File: src/rtl/conv_stream_pkg.sv
`default_nettype none
// ============================================================================
// Module      : conv_stream_pkg
// Description : Shared sizes, widths, FSM state type and throttle LFSR seed
//               for the convolution stream host.
// Revision    : 1.0 - initial release
// ============================================================================
package conv_stream_pkg;

    localparam int DATA_WIDTH_X = 8;
    localparam int DATA_WIDTH_F = 8;
    localparam int X_SIZE       = 128;
    localparam int F_SIZE       = 32;
    localparam int ACC_SIZE     = 21;
    localparam int Y_SIZE       = X_SIZE - F_SIZE + 1;

    typedef enum logic [1:0] {
        IDLE    = 2'd0,
        SEND    = 2'd1,
        COLLECT = 2'd2,
        DONE    = 2'd3
    } state_e;

    localparam logic [15:0] LFSR_SEED = 16'hACE1;

endpackage
`default_nettype wire

File: src/rtl/stream_src_chan.sv
`default_nettype none
// ============================================================================
// Module      : stream_src_chan
// Description : Valid/ready source channel. Walks a beat counter from 0 to
//               SIZE, presenting addr = counter to an external buffer. Valid
//               is raised while active and beats remain; once raised it is
//               held until accepted. A set gate input suppresses a new beat
//               but never withdraws one already offered.
// Ports       : clk, reset       - clock, synchronous active-high reset
//               clear            - zero the counter (job launch)
//               active           - channel may send (host in SEND)
//               gate             - suppress starting a new beat this cycle
//               ready            - sink ready
//               valid            - source valid
//               addr             - buffer index of the beat on offer
//               all_sent         - counter has reached SIZE
// Revision    : 1.0 - initial release
// ============================================================================
module stream_src_chan #(
    parameter  int SIZE = 128,
    localparam int CW   = $clog2(SIZE + 1),
    localparam int AW   = $clog2(SIZE)
) (
    input  logic          clk,
    input  logic          reset,
    input  logic          clear,
    input  logic          active,
    input  logic          gate,
    input  logic          ready,
    output logic          valid,
    output logic [AW-1:0] addr,
    output logic          all_sent
);

    logic [CW-1:0] cnt_q;
    logic [CW-1:0] cnt_d;
    logic          pend_q;
    logic          pend_d;
    logic          more;

    always_comb begin
        more     = int'(cnt_q) < SIZE;
        // pend_q marks a beat offered last cycle and not yet taken, so the
        // gate cannot drop it mid-handshake.
        valid    = active && more && (pend_q || !gate);
        addr     = cnt_q[AW-1:0];
        all_sent = !more;
        cnt_d    = cnt_q;
        pend_d   = pend_q;
        if (clear) begin
            cnt_d  = '0;
            pend_d = 1'b0;
        end else begin
            if (valid && ready) begin
                cnt_d = cnt_q + 1'b1;
            end
            pend_d = valid && !ready;
        end
    end

    always_ff @(posedge clk) begin
        if (reset) begin
            cnt_q  <= '0;
            pend_q <= 1'b0;
        end else begin
            cnt_q  <= cnt_d;
            pend_q <= pend_d;
        end
    end

endmodule
`default_nettype wire

File: src/rtl/conv_stream_host.sv
`default_nettype none
// ============================================================================
// Module      : conv_stream_host
// Description : Host front end for the convolution engine. Holds one X and
//               one F vector written through the cfg port, streams them out
//               as a valid/ready master on start, and captures the Y results
//               into a buffer read back combinationally by address.
// Ports       : clk, reset                 - clock, sync active-high reset
//               cfg_wr_en/sel/addr/wdata   - X (sel=0) / F (sel=1) writes,
//                                            honoured only while idle
//               start                      - launch a job (pulse)
//               busy, done                 - job in progress / completion
//               m_valid_x/m_data_x/m_ready_x - X stream master
//               m_valid_f/m_data_f/m_ready_f - F stream master
//               s_valid_y/s_data_y/s_ready_y - Y stream slave
//               res_addr, res_data         - result readback
//               y_count                    - results captured this job
// Options     : CONV_STREAM_HOST_THROTTLE_EN - LFSR-driven throttling of
//               X/F valid and Y ready for stress testing.
// Revision    : 1.0 - initial release
// ============================================================================
module conv_stream_host #(
    parameter  int DATA_WIDTH_X = conv_stream_pkg::DATA_WIDTH_X,
    parameter  int DATA_WIDTH_F = conv_stream_pkg::DATA_WIDTH_F,
    parameter  int X_SIZE       = conv_stream_pkg::X_SIZE,
    parameter  int F_SIZE       = conv_stream_pkg::F_SIZE,
    parameter  int ACC_SIZE     = conv_stream_pkg::ACC_SIZE,
    localparam int Y_SIZE       = X_SIZE - F_SIZE + 1,
    localparam int XAW          = $clog2(X_SIZE),
    localparam int FAW          = $clog2(F_SIZE),
    localparam int YAW          = $clog2(Y_SIZE),
    localparam int YCW          = $clog2(Y_SIZE + 1)
) (
    input  logic                    clk,
    input  logic                    reset,
    input  logic                    cfg_wr_en,
    input  logic                    cfg_sel,
    input  logic [XAW-1:0]          cfg_addr,
    input  logic [DATA_WIDTH_X-1:0] cfg_wdata,
    input  logic                    start,
    output logic                    busy,
    output logic                    done,
    output logic                    m_valid_x,
    output logic [DATA_WIDTH_X-1:0] m_data_x,
    input  logic                    m_ready_x,
    output logic                    m_valid_f,
    output logic [DATA_WIDTH_F-1:0] m_data_f,
    input  logic                    m_ready_f,
    input  logic                    s_valid_y,
    input  logic [ACC_SIZE-1:0]     s_data_y,
    output logic                    s_ready_y,
    input  logic [YAW-1:0]          res_addr,
    output logic [ACC_SIZE-1:0]     res_data,
    output logic [YCW-1:0]          y_count
);

    import conv_stream_pkg::state_e;
    import conv_stream_pkg::IDLE;
    import conv_stream_pkg::SEND;
    import conv_stream_pkg::COLLECT;
    import conv_stream_pkg::DONE;

    state_e                  state_q;
    state_e                  state_d;
    logic                    start_accept;
    logic                    in_send;
    logic                    in_collect;

    logic [DATA_WIDTH_X-1:0] x_buf_q   [X_SIZE];
    logic [DATA_WIDTH_F-1:0] f_buf_q   [F_SIZE];
    logic [ACC_SIZE-1:0]     res_buf_q [Y_SIZE];

    logic [XAW-1:0]          x_addr;
    logic [FAW-1:0]          f_addr;
    logic                    x_all;
    logic                    f_all;

    logic [YCW-1:0]          y_cnt_q;
    logic [YCW-1:0]          y_cnt_d;
    logic                    y_pend_q;
    logic                    y_pend_d;
    logic                    y_more;
    logic                    y_fire;

    logic                    gate_x;
    logic                    gate_f;
    logic                    gate_y;

    // ------------------------------------------------------------------
    // Optional throttle source
    // ------------------------------------------------------------------
`ifdef CONV_STREAM_HOST_THROTTLE_EN
    logic [15:0] lfsr_q;
    logic [15:0] lfsr_d;

    always_comb begin
        // Fibonacci LFSR, taps 16/14/13/11 (maximal length)
        lfsr_d = {lfsr_q[14:0], lfsr_q[15] ^ lfsr_q[13] ^ lfsr_q[12] ^ lfsr_q[10]};
    end

    always_ff @(posedge clk) begin
        if (reset) begin
            lfsr_q <= conv_stream_pkg::LFSR_SEED;
        end else begin
            lfsr_q <= lfsr_d;
        end
    end

    assign gate_x = lfsr_q[0];
    assign gate_f = lfsr_q[1];
    assign gate_y = lfsr_q[2];
`else
    assign gate_x = 1'b0;
    assign gate_f = 1'b0;
    assign gate_y = 1'b0;
`endif

    // ------------------------------------------------------------------
    // FSM: state register
    // ------------------------------------------------------------------
    always_ff @(posedge clk) begin
        if (reset) begin
            state_q <= IDLE;
        end else begin
            state_q <= state_d;
        end
    end

    // ------------------------------------------------------------------
    // FSM: next state
    // ------------------------------------------------------------------
    always_comb begin
        state_d = state_q;
        case (state_q)
            IDLE:    if (start)          state_d = SEND;
            SEND:    if (x_all && f_all) state_d = COLLECT;
            COLLECT: if (!y_more)        state_d = DONE;
            DONE:                        state_d = IDLE;
            default:                     state_d = IDLE;
        endcase
    end

    // ------------------------------------------------------------------
    // FSM: outputs
    // ------------------------------------------------------------------
    always_comb begin
        busy         = (state_q != IDLE);
        done         = (state_q == DONE);
        in_send      = (state_q == SEND);
        in_collect   = (state_q == COLLECT);
        start_accept = (state_q == IDLE) && start;
    end

    // ------------------------------------------------------------------
    // X / F source channels
    // ------------------------------------------------------------------
    stream_src_chan #(
        .SIZE     (X_SIZE)
    ) u_x_chan (
        .clk      (clk),
        .reset    (reset),
        .clear    (start_accept),
        .active   (in_send),
        .gate     (gate_x),
        .ready    (m_ready_x),
        .valid    (m_valid_x),
        .addr     (x_addr),
        .all_sent (x_all)
    );

    stream_src_chan #(
        .SIZE     (F_SIZE)
    ) u_f_chan (
        .clk      (clk),
        .reset    (reset),
        .clear    (start_accept),
        .active   (in_send),
        .gate     (gate_f),
        .ready    (m_ready_f),
        .valid    (m_valid_f),
        .addr     (f_addr),
        .all_sent (f_all)
    );

    assign m_data_x = x_buf_q[x_addr];
    assign m_data_f = f_buf_q[f_addr];

    // ------------------------------------------------------------------
    // Y sink: accepted in SEND as well, so an engine that streams results
    // before the last X/F beat is still served.
    // ------------------------------------------------------------------
    always_comb begin
        y_more    = int'(y_cnt_q) < Y_SIZE;
        s_ready_y = (in_send || in_collect) && y_more && (y_pend_q || !gate_y);
        y_fire    = s_ready_y && s_valid_y;
        y_cnt_d   = y_cnt_q;
        y_pend_d  = y_pend_q;
        if (start_accept) begin
            y_cnt_d  = '0;
            y_pend_d = 1'b0;
        end else begin
            if (y_fire) begin
                y_cnt_d = y_cnt_q + 1'b1;
            end
            y_pend_d = s_ready_y && !s_valid_y;
        end
    end

    always_ff @(posedge clk) begin
        if (reset) begin
            y_cnt_q  <= '0;
            y_pend_q <= 1'b0;
        end else begin
            y_cnt_q  <= y_cnt_d;
            y_pend_q <= y_pend_d;
        end
    end

    assign y_count = y_cnt_q;

    // ------------------------------------------------------------------
    // Storage. Not reset: contents survive reset and partial jobs.
    // A cfg write coinciding with start lands before the first beat is read.
    // ------------------------------------------------------------------
    always_ff @(posedge clk) begin
        if (cfg_wr_en && (state_q == IDLE)) begin
            if (!cfg_sel) begin
                x_buf_q[cfg_addr] <= cfg_wdata;
            end else begin
                f_buf_q[cfg_addr[FAW-1:0]] <= cfg_wdata[DATA_WIDTH_F-1:0];
            end
        end
        if (y_fire) begin
            res_buf_q[y_cnt_q[YAW-1:0]] <= s_data_y;
        end
    end

    assign res_data = (int'(res_addr) < Y_SIZE) ? res_buf_q[res_addr] : '0;

endmodule
`default_nettype wire
File: config.mk
export PLATFORM = asap7
export DESIGN_NAME = conv_stream_host
export DESIGN_NICKNAME = d
export VERILOG_FILES = /design/src/rtl/conv_stream_pkg.sv /design/src/rtl/stream_src_chan.sv /design/src/rtl/conv_stream_host.sv
export SDC_FILE = /design/constraint.sdc
export NUM_CORES = 2
export LEC_CHECK = 0
export BUFFER_PORTS_ARGS = -buffer_cell BUFx2_ASAP7_75t_R
export CAP_MARGIN = 20
export CORE_ASPECT_RATIO = 2
export CORE_MARGIN = 2
export CORE_UTILIZATION = 45
export CORNER = TC
export CTS_BUF_LIST = BUFx8_ASAP7_75t_R BUFx16f_ASAP7_75t_R
export DETAILED_ROUTE_END_ITERATION = 8
export PLACE_DENSITY = 0.62
export SYNTH_ARGS = -nofsm -noshare
export SYNTH_HDL_FRONTEND = slang
export SYNTH_SLANG_ARGS = --single-unit
File: constraint.sdc
# times in ps, capacitances in fF
create_clock -name clk -period 530 [get_ports clk]
set_input_delay 79.5 -clock clk [delete_from_list [all_inputs] [get_ports clk]]
set_output_delay 79.5 -clock clk [all_outputs]
set_load 5 [all_outputs]
**After elaboration in Yosys (flattened, before gate mapping)**

Memories as Yosys holds them, arrays and structs flattened. A register that Yosys moved wholly into a read port is not among the register bits.
Index checks and enable logic that the tools add are counted.

- Add/subtract/negate cells: 3
- Order comparisons: 4
- Equality and inequality tests: 6
- Multiplexer cells: 17
- Reductions and logical operators: 16

Operator list:

| kind | number |
|---|---|
| two-way mux 21 bit | 1 |
| < comparator 7 bit, second input constant | 2 |
| two-way mux 7 bit | 2 |
| two-way mux 5 bit | 2 |
| logical AND 1 bit | 9 |
| adder 8 x 1 -> 8 bit, second input constant | 1 |
| < comparator 8 bit, second input constant | 1 |
| two-way mux 1 bit | 8 |
| case mux 2 bit (4 select lines) | 1 |
| adder 7 x 1 -> 7 bit, second input constant | 1 |
| adder 6 x 1 -> 6 bit, second input constant | 1 |
| < comparator 6 bit, second input constant | 1 |
| two-way mux 2 bit | 3 |
| == test 2 bit, second input constant | 2 |
| != test 2 bit, second input constant | 2 |
| AND reduction 3 bit | 1 |
| == test 2 x 1 -> 1 bit, second input constant | 1 |
| zero test 1 bit | 2 |
| zero test 2 bit | 1 |
| != test 2 x 1 -> 1 bit, second input constant | 1 |
| nonzero test 2 bit | 1 |
| OR reduction 2 bit | 1 |
| logical OR 1 bit | 1 |

- Bits in registers: 23
- RAM bits: 3317
- Bits of input ports: 51
- Output and inout bits: 49
- Word-level logic and storage cells: 53
- Memories: 3

Memory list:

| memory | depth | width | rd ports | clocked after Yosys merged registers in | wr ports | line | source |
|---|---|---|---|---|---|---|---|
| res_buf_q | 97 | 21 | 1 | 0 | 1 | conv_stream_host.sv:71 | `logic [ACC_SIZE-1:0] res_buf_q [Y_SIZE];` |
| x_buf_q | 128 | 8 | 1 | 1 | 1 | conv_stream_host.sv:69 | `logic [DATA_WIDTH_X-1:0] x_buf_q [X_SIZE];` |
| f_buf_q | 32 | 8 | 1 | 1 | 1 | conv_stream_host.sv:70 | `logic [DATA_WIDTH_F-1:0] f_buf_q [F_SIZE];` |

**Logic depth before layout (Yosys ltp)**

- Word-level depth: 6
- Mapped depth: 12
- Depth with buffers taken out: 8

**Modules after synthesis**

From an unflattened synthesis, not the netlist that was laid out.

- Cell total of the unflattened synthesis: 17682
- Area, all modules: 2245.539 µm²

By module, submodules not included:

| module | instances | cells an instance | area an instance (µm²) | seq. area each (µm²) |
|---|---|---|---|---|
| conv_stream_host | 1 | 17597 | 2234.429 | 969.862 |
| stream_src_chan at u_x_chan | 1 | 48 | 6.196 | 2.624 |
| stream_src_chan at u_f_chan | 1 | 37 | 4.913 | 2.041 |

**Worst setup path after synthesis**

OpenSTA, ideal clock, no wires.

- Path kind: input to output
- Start: in res_addr[0]
- End: out res_data[10]
- Arrival: 381.4 ps
- Data required time: 450.5 ps
- Setup slack: 69.1 ps
- Cell stages on the path: 10
- Buffers on the path: 5
- Path through: BUFx3 BUFx3 BUFx3 BUFx3 BUFx2 NAND2x1 AO33x2 OA21x2 OA33x2 AO22x1

- Word-level cells in the longest chain between the ends: 2
- Elaborated cells on any way between the ends: 3
- Those cells by class: order compare (1); mux (1); memory (1)

Ends and longest elaborated chain:

| item | line | source |
|---|---|---|
| start: declaration | conv_stream_host.sv:52 | `input logic [YAW-1:0] res_addr,` |
| memory read (97 x 21 bit) or < comparator 7 bit (tied branches) | n/a |  |
| two-way mux 21 bit (*) | conv_stream_host.sv:238 | `assign res_data = (int'(res_addr) < Y_SIZE) ? res_buf_q[res_addr] : '0;` |
| end: declaration | conv_stream_host.sv:53 | `output logic [ACC_SIZE-1:0] res_data,` |

Mark *: on every way between the ends. The rest lies on a longest branch, timed or not.

==> flow_summary.toml <==
[placed_design]
io_buffers = 99
gp_congestion = 0.592
hpwlAfterDp_mm = 35.8
place_area_mm2 = 0.00222
dp_cells = 17500
pre_cts_slack_ps = -58.1

[cells_and_area]
area_growth_pct = 3.37
antenna_cells = 0
final_cells = 18000
final_util = 0.467
num-nets-final = 17000
final_layout_size_suffix_gt1_frac = 0.215
final_cell_area_mm2 = 0.00233

[clocking]
htree_num_levels = 4
cts_buffers = 170
cts-root-buf = "BUFx16f"
cts_tree = "done"
insertion_delay_ps = 137
clockBufferDepth = 4
cts.sinks = 3352
path_clk_slew_ps = 19

[timing]
slew_headroom = 0.128
fmax_mhz = 1530
hold_viol_final = 0
fin_tns_setup_ps = -1848
period_minus_slack_ps = 652
rsz0062_at_grt = "yes"
holdWs_ps = 23.5
skew_ps = 18.6
worst_slew_pin_slew_ps = 279
timing.final.crit_share = 1.23
drv_slew = 0
setup_violations = 37
worst_slack_ps = -122

[floorplanning]
fp-row-count = 370
die_x_um = 54.0
ios = 100
coreArea_mm2 = 0.00499
design.die.area_mm2 = 0.00562
dieHeight_um = 104
start_util = 0.452

[run]
max_cap_violations = 0

[critical_path]
cp_max_fo = 8
worst-path-buf-inv = 7
max_stage_delay_ps = 82
cp-start-kind = "flop"
path_cells = "BUFx6f, INVx6, BUFx12f, BUFx12f, BUFx12f, BUFx3, NAND2x1, OA211x2, OR4x1, AND3x1, AO21x1, AO32x1, OR2x2, BUFx6f"
cp_slowest_cell = "DFFHQNx3"
crit_top_cell = "BUFx12f"
crit_type = "flop to output pin"
cp_data_arrival_time_ps = 573
end_kind = "output pin"
required_ps = 451
critPathTopFamily = "buffers and inverters"

[global_route]
track_usage = 0.116
grt_overflow_total = 0
grt_pass1_wl_mm = 81.2
grt_max_degree = 98
first_global_vias = 129000

[routing]
post_drt_wl_per_cell_um = 3.17
num_vias = 153000
wl_mm = 57.2
drtIter0Drc = 3603
drtPass1Iterations = 5
ant_nets = 0
viasPerCell = 8.47
drc = 0

[yosys]
synth_fa_ha_area_frac = 0
synth_comb_area_leader = "compound AO/OA/AOI/OAI gates"
avgSynthCellArea_um2 = 0.128
synthesis.nets = 17700
yosysSeqAreaShare = 0.434
synth-simple-area-share = 0.236
synth_xor_area_frac = 0.000356
ys_warn_count = 1
synthCells = 17600
syn_area_mm2 = 0.00225
synth_compound_area_frac = 0.249
synth_cell_types = 36
ys_ff_latch = 3352

[power]
peakVddDrop_uv = 3370
power.leakage_nw = 2260
total_power_mw = 15.1
p_per_area_mw_per_mm2 = 6480

[status]
outcome = "finished, violations left"
violations = "negative setup slack"

[hold_path]
min_path_type = "input pin to flop"
## Yosys cell counts
cell type,number,area share
AND2x2,399,0.015
AND2x4,80,0.0052
AND3x1,293,0.011
AND3x4,1,0.000091
AND4x1,63,0.0029
AND5x1,2,0.00010
AND5x2,1,0.00013
AO21x1,3639,0.14
AO21x2,114,0.0052
AO221x1,1,0.000065
AO22x1,19,0.0011
AO32x1,25,0.0013
AO33x2,21,0.0014
AOI211x1,313,0.024
AOI21x1,12,0.00062
BUFx12f,13,0.0015
BUFx2,1435,0.046
BUFx3,254,0.0099
BUFx4f,11,0.00057
BUFx6f,61,0.0039
DFFHQNx1,3352,0.43
INVx1,970,0.019
INVx2,2,0.000052
NAND2x1,1117,0.043
NAND2x2,2,0.00013
NAND3x1,1,0.000071
NOR2x1,3219,0.12
OA211x2,1228,0.064
OA21x2,156,0.0071
OA33x2,24,0.0016
OAI21x1,25,0.0013
OR2x2,355,0.014
OR3x1,113,0.0044
OR4x1,311,0.014
XNOR2x2,2,0.00014
XOR2x2,3,0.00021
## cells by family (layout without fill, tap and decap cells)
kind of cell / count (synthesis) / count (layout)
and+or+nand+nor: 5957 / 5957
xor gates and xnor gates: 5 / 5
buffers and inverters: 2746 / 2198
AOI/OAI and AO/OA: 5577 / 5577
DFF: 3352 / 3352
## final timing paths
path	from	endpoint	slack, ps	depth (start not counted)
setup / recovery	flop	m_data_x[5]	-122	14
hold / removal	cfg_wdata[4]	f_buf_q[30][4]$_DFFE_PP_	24	2
setup reg to reg	state_q[0]$_SDFFE_PP0P_	res_buf_q[1][18]$_DFFE_PP_	41	8
hold reg to reg	u_f_chan.cnt_q[5]$_SDFFE_PP0P_	u_f_chan.cnt_q[5]$_SDFFE_PP0P_	60	1
## per-layer routing
| layer | global-route usage | part of all wire | wire length (um) |
|---|---|---|---|
| M7 | 0 | 0 | 0 |
| M6 | 0 | 0.00014 | 8 |
| M5 | 0.0145 | 0.017 | 985 |
| M4 | 0.0255 | 0.11 | 6010 |
| M3 | 0.231 | 0.47 | 27000 |
| M2 | 0.292 | 0.41 | 23200 |
## sequential cells by signal, indices dropped and copies added (netlist names), named ones only
signal	flops
u_x_chan.cnt_q	8
f_buf_q	256
u_f_chan.cnt_q	6
state_q	2
x_buf_q	1024
y_count	7
res_buf_q	2037
## power breakdown
group	switching (mW)	leakage [nW]	internal (mW)
clock network	2.65	107	2.64
registers	0.205	717	7.92
logic	0.849	1440	0.830
## worst reg2reg max path, stage by stage (launching register included)
cell	delay, ps
DFFHQNx1	72
XOR2x2	51
OA21x2	39
AND3x4	40
AND3x1	78
BUFx6f	53
AND2x4	53
NOR2x1	61
AO21x1	26
## area by class of cell
type	instances	area (um2)
inverter	972	43.0
timing repair inverter	1	0.146
clock inverter	78	5.73
clock buffer	214	64.6
tap	926	27.0
multi-input combinational	11500	1100
timing repair buffer	933	116
sequential	3352	978
fill	23700	2660
## layout by cell type, fill, tap and decap left out, types with 17 or more instances in the layout
| cell type | count |
|---|---|
| AO21x1 | 3618 |
| DFFHQNx1 | 3347 |
| NOR2x1 | 3218 |
| OA211x2 | 1228 |
| NAND2x1 | 1114 |
| INVx1 | 997 |
| AND2x2 | 397 |
| BUFx3 | 384 |
| OR2x2 | 355 |
| AOI211x1 | 313 |
| OR4x1 | 311 |
| BUFx6f | 300 |
| AND3x1 | 257 |
| BUFx16f | 193 |
| OA21x2 | 156 |
| AO21x2 | 135 |
| OR3x1 | 113 |
| BUFx2 | 111 |
| AND2x4 | 82 |
| BUFx12f | 67 |
| AND4x1 | 59 |
| BUFx8 | 34 |
| AND3x2 | 28 |
| AO32x1 | 25 |
| OAI21x1 | 25 |
| OA33x2 | 24 |
| INVx2 | 21 |
| AO33x2 | 21 |
| BUFx4f | 21 |
| AO22x2 | 19 |
| BUFx10 | 18 |
| INVx3 | 17 |
## timing repair
action / 4_1_cts / 5_1_grt
pin swaps: 75 / 91
setup buffers: 59 / 51
endpoints found under the setup margin: 37 / 37
hold endpoints to repair: 591 / 0
cloned: 25 / 12
hold buffers: 81 / 0
resized for setup: 276 / 119
Power figures use the tool's default switching activity.
